`src/rtl/fetch_unit_pkg.sv`:
```
// Shared CPU package: fetch FSM encoding, reset vector default, opcode
// constants and program-counter helpers.
package fetch_unit_pkg;

    typedef enum logic [1:0] {
        ST_IDLE  = 2'b00,
        ST_FETCH = 2'b01,
        ST_FULL  = 2'b10,
        ST_DRAIN = 2'b11
    } fetch_state_e;

    localparam logic [31:0] RESET_PC_DEFAULT = 32'h0000_0000;

    localparam logic [5:0] OP_RTYPE = 6'h00;
    localparam logic [5:0] OP_J     = 6'h02;
    localparam logic [5:0] OP_BEQ   = 6'h04;
    localparam logic [5:0] OP_LW    = 6'h23;
    localparam logic [5:0] OP_SW    = 6'h2B;

    function automatic logic [31:0] align_pc(input logic [31:0] pc);
        return pc & 32'hFFFF_FFFC;
    endfunction

    // Addition wraps modulo 2^32 by construction.
    function automatic logic [31:0] next_pc(input logic [31:0] pc);
        return align_pc(pc + 32'd4);
    endfunction

endpackage

```
`src/rtl/fetch_unit_if_id_reg.sv`:
```
// IF/ID pipeline register with a one-entry skid buffer that catches a
// memory response arriving while decode is stalled.
module if_id_reg (
    input  logic        clk,
    input  logic        rst_n,
    input  logic        flush,
    input  logic        load,
    input  logic        skid_load,
    input  logic        skid_move,
    input  logic        consume,
    input  logic [31:0] rdata,
    input  logic [31:0] pc4,
    output logic        if_valid,
    output logic [31:0] if_instr,
    output logic [31:0] if_pc4
);

    logic        valid_q, valid_d;
    logic [31:0] instr_q, instr_d;
    logic [31:0] pc4_q, pc4_d;
    logic        skid_valid_q, skid_valid_d;
    logic [31:0] skid_instr_q, skid_instr_d;
    logic [31:0] skid_pc4_q, skid_pc4_d;

    // Next-state selection for the IF/ID slot and the skid entry; flush wins.
    always_comb begin
        valid_d      = valid_q;
        instr_d      = instr_q;
        pc4_d        = pc4_q;
        skid_valid_d = skid_valid_q;
        skid_instr_d = skid_instr_q;
        skid_pc4_d   = skid_pc4_q;
        if (flush) begin
            valid_d      = 1'b0;
            skid_valid_d = 1'b0;
        end else if (skid_move && skid_valid_q) begin
            instr_d      = skid_instr_q;
            pc4_d        = skid_pc4_q;
            valid_d      = 1'b1;
            skid_valid_d = 1'b0;
        end else if (load) begin
            instr_d = rdata;
            pc4_d   = pc4;
            valid_d = 1'b1;
        end else if (skid_load) begin
            skid_instr_d = rdata;
            skid_pc4_d   = pc4;
            skid_valid_d = 1'b1;
        end else if (consume) begin
            valid_d = 1'b0;
        end else begin
            valid_d = valid_q;
        end
    end

    // Register bank for IF/ID and skid.
    always_ff @(posedge clk or negedge rst_n) begin
        if (!rst_n) begin
            valid_q      <= 1'b0;
            instr_q      <= 32'h0000_0000;
            pc4_q        <= 32'h0000_0000;
            skid_valid_q <= 1'b0;
            skid_instr_q <= 32'h0000_0000;
            skid_pc4_q   <= 32'h0000_0000;
        end else begin
            valid_q      <= valid_d;
            instr_q      <= instr_d;
            pc4_q        <= pc4_d;
            skid_valid_q <= skid_valid_d;
            skid_instr_q <= skid_instr_d;
            skid_pc4_q   <= skid_pc4_d;
        end
    end

    assign if_valid = valid_q;
    assign if_instr = instr_q;
    assign if_pc4   = pc4_q;

endmodule

```
`src/rtl/fetch_unit.sv`:
```
// Instruction fetch: request FSM and program counter, feeding the IF/ID
// register. Redirects flush everything and discard an in-flight response.
module fetch_unit
    import fetch_unit_pkg::*;
#(
    parameter logic [31:0] RESET_PC = RESET_PC_DEFAULT
) (
    input  logic        clk,
    input  logic        rst_n,
    output logic        imem_req,
    output logic [31:0] imem_addr,
    input  logic        imem_valid,
    input  logic [31:0] imem_rdata,
    input  logic        id_ready,
    input  logic        redirect,
    input  logic [31:0] redirect_target,
    output logic        if_valid,
    output logic [31:0] if_instr,
    output logic [31:0] if_pc4,
    output logic [5:0]  opcode
);

    fetch_state_e state_q, state_d;
    logic [31:0]  pc_q, pc_d;
    logic         imem_req_q;
    logic         load_s, skid_load_s, skid_move_s, flush_s, slot_free_s;
    logic [31:0]  pc_plus4_s;

    assign pc_plus4_s  = next_pc(pc_q);
    assign slot_free_s = id_ready || !if_valid;

    // Next-state, pc update and IF/ID control strobes.
    always_comb begin
        state_d     = state_q;
        pc_d        = pc_q;
        load_s      = 1'b0;
        skid_load_s = 1'b0;
        skid_move_s = 1'b0;
        flush_s     = 1'b0;
        case (state_q)
            ST_IDLE: begin
                state_d = ST_FETCH;
                if (redirect) begin
                    flush_s = 1'b1;
                    pc_d    = align_pc(redirect_target);
                end else begin
                    pc_d = pc_q;
                end
            end
            ST_FETCH: begin
                if (redirect) begin
                    flush_s = 1'b1;
                    pc_d    = align_pc(redirect_target);
                    state_d = imem_valid ? ST_FETCH : ST_DRAIN;
                end else if (imem_valid && slot_free_s) begin
                    load_s = 1'b1;
                    pc_d   = pc_plus4_s;
                end else if (imem_valid) begin
                    skid_load_s = 1'b1;
                    state_d     = ST_FULL;
                end else begin
                    state_d = ST_FETCH;
                end
            end
            ST_FULL: begin
                if (redirect) begin
                    flush_s = 1'b1;
                    pc_d    = align_pc(redirect_target);
                    state_d = ST_FETCH;
                end else if (id_ready) begin
                    skid_move_s = 1'b1;
                    pc_d        = pc_plus4_s;
                    state_d     = ST_FETCH;
                end else begin
                    state_d = ST_FULL;
                end
            end
            ST_DRAIN: begin
                // A response landing with the redirect still closes the drain.
                if (redirect) begin
                    flush_s = 1'b1;
                    pc_d    = align_pc(redirect_target);
                    state_d = imem_valid ? ST_FETCH : ST_DRAIN;
                end else if (imem_valid) begin
                    state_d = ST_FETCH;
                end else begin
                    state_d = ST_DRAIN;
                end
            end
            default: begin
                state_d = ST_IDLE;
            end
        endcase
    end

    // FSM state, program counter and registered request strobe.
    always_ff @(posedge clk or negedge rst_n) begin
        if (!rst_n) begin
            state_q    <= ST_IDLE;
            pc_q       <= align_pc(RESET_PC);
            imem_req_q <= 1'b0;
        end else begin
            state_q    <= state_d;
            pc_q       <= align_pc(pc_d);
            imem_req_q <= (state_d == ST_FETCH);
        end
    end

    if_id_reg u_if_id (
        .clk       (clk),
        .rst_n     (rst_n),
        .flush     (flush_s),
        .load      (load_s),
        .skid_load (skid_load_s),
        .skid_move (skid_move_s),
        .consume   (id_ready),
        .rdata     (imem_rdata),
        .pc4       (pc_plus4_s),
        .if_valid  (if_valid),
        .if_instr  (if_instr),
        .if_pc4    (if_pc4)
    );

    assign imem_req  = imem_req_q;
    assign imem_addr = pc_q;
    assign opcode    = if_instr[31:26];

endmodule

```
`config.mk`:
```
export PLATFORM = asap7
export DESIGN_NAME = fetch_unit
export DESIGN_NICKNAME = d
export VERILOG_FILES = /design/src/rtl/fetch_unit_pkg.sv /design/src/rtl/fetch_unit_if_id_reg.sv /design/src/rtl/fetch_unit.sv
export SDC_FILE = /design/constraint.sdc
export NUM_CORES = 1
export LEC_CHECK = 0
export ABC_AREA = 0
export BUFFER_PORTS_ARGS = -buffer_cell BUFx2_ASAP7_75t_R
export CORE_MARGIN = 1
export CORE_UTILIZATION = 40
export CORNER = WC
export DETAILED_ROUTE_END_ITERATION = 8
export MAX_ROUTING_LAYER = M5
export PLACE_DENSITY = 0.74
export SLEW_MARGIN = 20
export SYNTH_ARGS = -nofsm -noshare
export SYNTH_HDL_FRONTEND = slang
export SYNTH_SLANG_ARGS = --single-unit
```
`constraint.sdc`:
```
# times in ps, capacitances in fF
create_clock -name clk -period 860 [get_ports clk]
set_clock_uncertainty 10 [all_clocks]
set_input_delay 0 -clock clk [delete_from_list [all_inputs] [get_ports clk]]
set_output_delay 0 -clock clk [all_outputs]
set_load 10 [all_outputs]
```
==> impl_metrics.toml, run 1 <==
[timing]
fin_tns_setup_ps = 0
maxSlewHeadroom_pct = 22.7
setup_viol = 0
fin_crit_ps = 598
fin_crit_sh_pct = 69.5
max_freq_mhz = 1670
hold_viol_final = 0
whs_ps = 2.19
tightest_slew_ps = 247
rsz0062_at_grt = "no"
slew_viol_final = 0

[placement]
gp_congestion = 0.588
dp_cells = 1225
hpwl_mm = 1.89
io_buffers = 166

[floorplan]
initial_core_util_pct = 40.8
die_w_um = 19.3
core_area_um2 = 294
num_io_pins = 173
die_y_um = 19.3
die-area_um2 = 373
rows = 63

[cells_and_area]
instances_no_fill = 1558
nFillCells = 1355
multiInputGateArea_um2 = 48.6
drive_gt1_share_pct = 43.1
area_growth_syn_to_layout_pct = 39.6
final_util_pct = 57.0
regArea_um2 = 60.3
nNetsFinal = 1488
n_antenna_cell = 0

[clocking]
cts_sinks = 159
cts_hold_buf = 254
cts-root-buf = "BUFx4"
clock_path_buffers = 2
clk_latency_ps = 127
cts_setup_buffers = 0
cts_tree = "built"
path_clk_slew_ps = 25
htreeDepth = 4
numCtsBuffers = 17

[critical_path]
arrival_ps = 683
cp-end-kind = "register"
worstSetupStartpoint = "state_q[1]"
path_max_fanout = 18
cp-start-kind = "register"
r2r_start = "state_q[1]"
cp.required_ps = 945
crit_type = "register to register"

[detailed_routing]
via_per_inst = 6.62
vias = 10300
remaining_drc_errors = 0
drt_iter0_markers = 221
ant_nets = 0
totalWireLength_mm = 3.10
first_pass_iters = 4
routedWlPerCell_um = 1.99

[global_routing]
grt_pass1_wl_mm = 4.72
track_usage_pct = 13.0
grt_max_degree = 67
first_global_vias = 9472
grt_overflow = 0

[synth]
syn_area_um2 = 120
seq_area_frac_synth_pct = 50.3
synthTopCellsByArea = "DFFASRHQNx1 (50%), AO21x1 (9.9%), INVx1 (5.0%)"
synth_top_area_share_pct = 50.3
synth_seq_cells = 159
yosys_warnings = 1
syn_inst = 821
syn_avg_cell_area_um2 = 0.146
yosys.cell_types.count = 39
yosysTopAreaCell = "DFFASRHQNx1"

[power]
p_leak_nw = 1620
power_per_cell_area_nw_per_um2 = 4130
vdd_drop_max_mv = 1.93
p_total_mw = 0.691

[worst_hold_path]
min-delay-start = "redirect_target[6]"
min_path_type = "input pin to register"

[job]
drv_cap = 0

[outcome]
outcome = "complete, no violations"
flip-flops by register name (all words and copies together) (netlist names):
| signal | count |
|---|---|
| imem_addr | 30 |
| imem_req | 1 |
| state_q | 2 |
| u_if_id.if_instr | 32 |
| u_if_id.if_pc4 | 30 |
| u_if_id.if_valid | 1 |
| u_if_id.skid_instr_q | 32 |
| u_if_id.skid_pc4_q | 30 |
| u_if_id.skid_valid_q | 1 |
power by group:
part           internal (mW)  switching [mW]
Sequential             0.209          0.0326
Clock                 0.0815          0.0720
Combinational          0.116           0.177
kinds of logic after synthesis:
group | Yosys count | synth area share [%]
buffers and inverters | 202 | 9.18
DFF | 159 | 50.3
xor gates and xnor gates | 20 | 2.76
and+or+nand+nor | 173 | 13.6
other | 2 | 0.0730
AOI/OAI and AO/OA | 265 | 24.2
metal layers:
layer | GRT usage [%] | vias up | wire length, um
M3 | 20.8 | 828 | 1570
M5 | 2.28 | 0 | 82
M2 | 22.7 | 5618 | 1070
M7 | - | - | 0
M4 | 2.70 | 90 | 371
M6 | - | 0 | 0
M1 | - | 3783 | -
area by class of cell:
class                           count  area share [%]
Tap cell                          126            2.19
Sequential cell                   159            36.0
Timing Repair Buffer              481            21.6
Clock inverter                     12           0.967
Inverter                          139            3.65
Clock buffer                       20            2.36
Tie cell                          163            4.26
Multi-Input combinational cell    458            29.0
synthesized netlist by cell type:
cell type and n:
BUFx2 54, AOI221x1 1, OR2x2 9, AND5x1 2, AOI22x1 10, AOI21x1 6
INVx2 2, AND2x2 48, NOR2x1 34, OR3x1 23, OR3x2 2, XNOR2x2 12
OA21x2 8, TIEHIx1 1, OR4x1 20, AO21x1 136, AND4x1 3, AO21x2 8
XNOR2x1 7, AND3x1 12, BUFx3 6, BUFx6f 3, OR5x1 7, NOR3x2 1
NOR2x2 2, OR4x2 1, OA22x2 2, AO221x1 7, XOR2x2 1, DFFASRHQNx1 159
OAI22x1 33, OA211x2 5, INVx1 137, NOR3x1 2, AO221x2 2, OAI21x1 8
NAND2x1 7, AO22x1 39, TIELOx1 1
path summary, 6_finish.rpt:
kind | end | slack (ps) | cells past startpoint
worst max register to register | imem_addr[7] | 262 | 8
worst min-delay path | imem_addr[6] | 2 | 7
worst max-delay path | imem_addr[7] | 262 | 8
max in group asynchronous | imem_addr[23] | 742 | 6
worst min register to register | u_if_id.skid_pc4_q[2] | 92 | 2
min in group asynchronous | u_if_id.if_instr[19] | 19 | 6
worst max-delay path, cell delays in order (launching register included):
cell	delay, ps
DFFASRHQNx1	129
INVx1	41
AND2x2	44
AOI221x1	102
BUFx2	108
AO21x1	42
BUFx2	27
OA22x2	31
BUFx2	28
cell usage in the layout (no fill, tap or decap), types with 3 or more instances in the layout:
| master | synthesis | final |
|---|---|---|
| AND2x2 | 48 | 48 |
| AND3x1 | 12 | 12 |
| AND4x1 | 3 | 3 |
| AO21x1 | 136 | 136 |
| AO21x2 | 8 | 8 |
| AO221x1 | 7 | 6 |
| AO221x2 | 2 | 3 |
| AO22x1 | 39 | 39 |
| AOI21x1 | 6 | 6 |
| AOI22x1 | 10 | 10 |
| BUFx10 | 0 | 19 |
| BUFx2 | 54 | 465 |
| BUFx3 | 6 | 7 |
| BUFx6f | 3 | 4 |
| DFFASRHQNx1 | 159 | 159 |
| INVx1 | 137 | 137 |
| INVx5 | 0 | 3 |
| INVx6 | 0 | 3 |
| NAND2x1 | 7 | 7 |
| NOR2x1 | 34 | 34 |
| OA211x2 | 5 | 5 |
| OA21x2 | 8 | 8 |
| OAI21x1 | 8 | 8 |
| OAI22x1 | 33 | 33 |
| OR2x2 | 9 | 9 |
| OR3x1 | 23 | 23 |
| OR4x1 | 20 | 20 |
| OR5x1 | 7 | 7 |
| TIEHIx1 | 1 | 159 |
| TIELOx1 | 1 | 4 |
| XNOR2x1 | 7 | 7 |
| XNOR2x2 | 12 | 12 |
through the flow:
stage / area [um^2] / setup slack [ps]
5_1_grt: 167 / 243
3_5_place_dp: 139 / 296
3_3_place_gp: 139 / 242
6_report: 167 / 262
4_1_cts: 164 / 287
2_1_floorplan: 127 / 385
(Power assumes the default switching activity.)
==> run 2: changes to the inputs <==
==> constraint.sdc (replaced) <==
# times in ps, capacitances in fF
create_clock -name clk -period 600 [get_ports clk]
set_clock_uncertainty 10 [all_clocks]
set_input_delay 0 -clock clk [delete_from_list [all_inputs] [get_ports clk]]
set_output_delay 0 -clock clk [all_outputs]
set_load 10 [all_outputs]
==> run 2 against run 1 <==
Against the previous run:
- hold slack worse by 1.1 ps
- non-clock buffer count up 1
- fmax increased by 6.5%
- utilization down 0.27 points
- final area is 0.48% lower
==> impl_metrics.toml, run 2 (synthesized netlist as in run 1, its figures left out) <==
[floorplan]
die-area_um2 = 373
core_area_um2 = 294
die_y_um = 19.3
num_io_pins = 173
initial_core_util_pct = 40.8
rows = 63
die_w_um = 19.3

[worst_hold_path]
min_path_type = "input pin to async pin"

[power]
clock_power_share_pct = 21.9
power_per_cell_area_nw_per_um2 = 5900
switching_share_pct = 41.0
power_frac_comb_pct = 43.0
p_leak_nw = 1590
vdd_drop_max_mv = 2.29
p_sw_mw = 0.403
internal_power_mw = 0.579
seqPwrFrac_pct = 35.2

[timing]
maxSlewHeadroom_pct = 28.4
rsz0062_at_grt = "no"
fin_crit_sh_pct = 93.6
hold_viol_final = 0
fin_tns_setup_ps = 0
slew_viol_final = 0
tightest_slew_ps = 229
setup_viol = 0
fin_crit_ps = 561
max_freq_mhz = 1780

[clocking]
htreeDepth = 4
path_clk_slew_ps = 27
cts_sinks = 159
cts-root-buf = "BUFx4"
cts_tree = "built"
clk_latency_ps = 127
cts_setup_buffers = 0
clock_path_buffers = 2
numCtsBuffers = 17

[critical_path]
arrival_ps = 644
slowest_stage = "DFFASRHQNx1"
cp.required_ps = 683
path_cells = "OR4x1 -> OR3x2 -> OR4x1 -> AO22x1 -> BUFx2 -> NOR2x1 -> BUFx2"
worst_path_largest_cell_delay_ps = 131
crit_type = "register to register"
path_buf_inv = 2
path_max_fanout = 16
cp-start-kind = "register"
crit_family = "simple AND/OR/NAND/NOR gates"
cp-end-kind = "register"

[detailed_routing]
totalWireLength_mm = 3.04
routedWlPerCell_um = 1.95
first_pass_iters = 4
ant_nets = 0
remaining_drc_errors = 0
drt_iter0_markers = 248
vias = 10200
via_per_inst = 6.55

[placement]
gp_congestion = 0.591
dp_cells = 1228
hpwl_mm = 1.88
io_buffers = 166

[outcome]
outcome = "complete, no violations"

[global_routing]
first_global_vias = 9305
grt_overflow = 0
grt_max_degree = 73
track_usage_pct = 13.0
grt_pass1_wl_mm = 4.73

[cells_and_area]
instances_no_fill = 1559
multiInputGateArea_um2 = 48.6
area_growth_syn_to_layout_pct = 39.0
mostFrequentLayoutCell = "BUFx2"
nFillCells = 1351
n_antenna_cell = 0
drive_gt1_share_pct = 43.1
regArea_um2 = 60.3
layout_common_cells = "BUFx2 (472), DFFASRHQNx1 (159), TIEHIx1 (159)"
nNetsFinal = 1489

[job]
drv_cap = 0
## run 2: what timing repair did
action | CTS | global route
endpoints found under the setup margin | 0 | 0
endpoints found under the hold margin | 171 | 22
hold buffers | 254 | 45
## run 2: path summary, 6_finish.rpt
path,cells after the start,slack [ps],endpoint,from
worst max-delay path,7,39,imem_addr[24],imem_addr[3]
worst min-delay path,6,1,imem_addr[27],rst_n
worst max register to register,7,39,imem_addr[24],imem_addr[3]
worst min register to register,2,92,u_if_id.if_instr[19],u_if_id.if_instr[19]
max in group asynchronous,6,486,imem_addr[16],rst_n
min in group clk,7,5,imem_addr[31],redirect_target[31]
## run 2: layer usage
layer,GRT usage (%),up-vias,wire (um)
M1,-,3785,-
M2,23.1,5559,1070
M3,20.4,774,1520
M4,2.64,94,357
M5,2.43,0,93
M6,-,0,0
M7,-,-,0
## run 2: cell type report
class	instances	share of cell area [%]
clock buffers	19	2.25
clock inverters	13	0.901
inverters	139	3.67
multi-input cells	458	29.1
flip-flops and latches	159	36.2
well taps	126	2.21
tie cells	163	4.28
repair buffers	482	21.4
## run 2: through the flow
step	worst slack (ps)	cell area [um^2]	hold WS (ps)	power, mW	util (%)
after CTS	45.5	163	-75.6	0.978	55.6
after global placement	93.4	139	26.2	0.721	47.5
after floorplan	125	127	-38.2	0.654	-
after global routing	30.0	167	0.343	1.01	56.7
after detailed placement	89.9	139	22.9	0.725	47.5
final	38.5	167	1.06	0.984	56.7
## run 2: power by group through the flow
stage / clock network (mW) / logic, mW / registers (mW)
final: 0.215 / 0.423 / 0.346
after global placement: 0 / 0.373 / 0.348
after CTS: 0.218 / 0.415 / 0.346
after global routing: 0.226 / 0.438 / 0.350
after floorplan: 0 / 0.312 / 0.342
after detailed placement: 0 / 0.375 / 0.350
## run 2: worst register-to-register path: stages, from the launching register on
cell and delay (ps):
DFFASRHQNx1 131, OR4x1 82, OR3x2 96, OR4x1 90
AO22x1 49, BUFx2 31, NOR2x1 14, BUFx2 27
==> run 3: changes to the inputs <==
--- a/config.mk
+++ b/config.mk
@@ -12,8 +12,10 @@
 export CORNER = WC
 export DETAILED_ROUTE_END_ITERATION = 8
 export MAX_ROUTING_LAYER = M5
-export PLACE_DENSITY = 0.74
+export PLACE_DENSITY = 0.73
 export SLEW_MARGIN = 20
 export SYNTH_ARGS = -nofsm -noshare
 export SYNTH_HDL_FRONTEND = slang
+export SYNTH_HIERARCHICAL = 1
+export SYNTH_MINIMUM_KEEP_SIZE = 0
 export SYNTH_SLANG_ARGS = --single-unit
==> run 3 against run 2 <==
Against the previous run:
- synthesized cell count grew 25%
- combinational power decreased by 1%
- cell count increased by 12%
- sequential cell count increased by 4
- final area rose by 8.7%
- clock power down 3%
- clock-buffer cell count shrank 1
- non-clock buffer count fell by 4
- hold slack better by 2.4 ps
- sequential share of layout area fell by 2.0 points
- sequential power fell by 13%
- highest routed layer unchanged
==> impl_metrics.toml, run 3 <==
[floorplan]
die-area_um2 = 418
core_area_um2 = 338
die_y_um = 20.5
rows = 68
num_io_pins = 173
die_w_um = 20.5
initial_core_util_pct = 40.3

[cells_and_area]
n_antenna_cell = 0
mostFrequentLayoutCell = "BUFx2"
nNetsFinal = 1667
layout_common_cells = "BUFx2 (462), INVx1 (167), DFFASRHQNx1 (163), TIEHIx1 (163), AO21x1 (161)"
final_area_um2 = 181
regArea_um2 = 61.8
area_growth_syn_to_layout_pct = 33.0
drive_gt1_share_pct = 43.7
multiInputGateArea_um2 = 59.4
nFillCells = 1684

[global_routing]
grt_overflow = 0
first_global_vias = 11000
track_usage_pct = 13.5
grt_max_degree = 78
grt_pass1_wl_mm = 5.58

[timing]
fin_crit_ps = 576
rsz0062_at_grt = "no"
setup_viol = 0
whs_ps = 3.47
max_freq_mhz = 1740
maxSlewHeadroom_pct = 24.7
fin_tns_setup_ps = 0
finalWorstSetupSlack_ps = 24.2
fin_crit_sh_pct = 96.0
slew_viol_final = 0
tightest_slew_ps = 241
hold_viol_final = 0

[clocking]
numCtsBuffers = 17
cts_sinks = 163
cts_tree = "built"
cts_hold_buf = 271
path_clk_slew_ps = 25
cts-root-buf = "BUFx4"
cts_setup_buffers = 0
clock_path_buffers = 2
htreeDepth = 4
clk_latency_ps = 127

[synth]
synth_xor_xnor_area_share_pct = 3.18
synth_top_area_share_pct = 45.4
post-synth-top-count-cell = "INVx1"
synth_compound_area_share_pct = 25.7
yosys_warnings = 33
synth_adder_area_share_pct = 0
syn_area_um2 = 136
yosys.cell_types.count = 32
synthArstFlopShare_pct = 100
yosysTopAreaCell = "DFFASRHQNx1"
seq_area_frac_synth_pct = 45.4
synth_comb_area_leader = "compound AO/OA/AOI/OAI gates"
synth_seq_cells = 163
syn_avg_cell_area_um2 = 0.133
synthFlopType = "DFFASRHQNx1"
syn_inst = 1027
yosys.area_share.simple_pct = 14.8
synthTopCellsByCount = "INVx1 (167), DFFASRHQNx1 (163), AO21x1 (161)"
synthTopCellsByArea = "DFFASRHQNx1 (45%), AO21x1 (10%), OA21x2 (10%)"

[detailed_routing]
ant_nets = 0
vias = 11800
via_per_inst = 6.73
routedWlPerCell_um = 2.04
totalWireLength_mm = 3.56
drt_iter0_markers = 299
remaining_drc_errors = 0
first_pass_iters = 4

[placement]
io_buffers = 168
hpwl_mm = 2.19
dp_slack_ps = 41.3
gp_congestion = 0.578
placed_area_um2 = 155

[critical_path]
path_cells = "XOR2x2 -> AND2x2 -> BUFx3 -> OAI22x1 -> BUFx2 -> AOI22x1 -> BUFx2"
crit_end = "imem_addr[22]"
worstSetupStartpoint = "state_q[1]"
ff2ff_path_depth = 7
worst-r2r-setup-slack_ps = 24
cp-start-kind = "register"
path_common_cell = "BUFx2"
cp-end-kind = "register"
arrival_ps = 659
worst_path_largest_cell_delay_ps = 119
crit_type = "register to register"
path_max_fanout = 24
r2r_start = "state_q[1]"
r2r_end = "imem_addr[22]"
slowest_stage = "DFFASRHQNx1"
cp.required_ps = 683

[power]
power_per_cell_area_nw_per_um2 = 5130
vdd_drop_max_mv = 1.84
p_leak_nw = 1790
p_total_mw = 0.928

[outcome]
outcome = "complete, no violations"

[job]
drv_cap = 0

[worst_hold_path]
min_path_type = "input pin to register"
run 3: changes by cell type after synthesis, moves of 25 or more:
| cell | delta |
|---|---|
| AND2x2 | -37 |
| AND3x1 | +59 |
| AO21x1 | +25 |
| AO22x1 | -37 |
| INVx1 | +30 |
| NOR2x1 | -26 |
| OA21x2 | +126 |
| OAI22x1 | -27 |
| OR3x1 | +64 |
run 3: report_power, final:
part,internal [mW],total [mW],switching [mW]
sequential,0.279,0.301,0.0209
clock,0.103,0.209,0.106
combinational,0.154,0.418,0.262
total,0.537,0.928,0.389
run 3: layout make-up:
type / instances / area share [%]
tie cells: 169 / 4.08
multi-input cells: 600 / 32.8
clock buffers: 18 / 1.90
clock inverters: 13 / 1.03
inverters: 169 / 4.12
repair buffers: 478 / 19.7
well taps: 136 / 2.19
flip-flops and latches: 163 / 34.1
run 3: how the worst min path moves through the flow:
stage,from,end,slack (ps),depth (start not counted)
after floorplan,rst_n,imem_addr[10],-38,0
after global placement,rst_n,u_if_id/if_instr[15],20,1
after detailed placement,rst_n,u_if_id/if_instr[15],19,1
after CTS,imem_rdata[18],u_if_id/skid_instr_q[18],0.02,6
after global routing,imem_valid,state_q[1],0.2,7
final,redirect,u_if_id/skid_valid_q,3,6
run 3: kinds of logic after synthesis:
group	Yosys count
flops	163
buf+inv	261
simple gates	223
other cells	3
xor+xnor	27
compound gates	350
run 3: layer usage:
| layer | wire, um | track usage [%] |
|---|---|---|
| M2 | 1310 | 24.2 |
| M3 | 1780 | 21.8 |
| M4 | 398 | 2.67 |
| M5 | 77 | 1.87 |
| M6 | 0 | - |
| M7 | 0 | - |
run 3: critical path, delay by kind of cell (launching register included):
family / cells / cell delay [ps]
AND/OR/NAND/NOR: 1 / 105
flip-flops: 1 / 119
buffers and inverters: 3 / 159
XOR/XNOR: 1 / 91
AO/OA/AOI/OAI: 2 / 50
run 3: stage by stage:
step,util [%],instances
floorplan,-,1193
global placement,45.8,1436
detailed placement,45.8,1436
CTS,53.3,1738
global route,53.6,1746
finish,53.6,1746
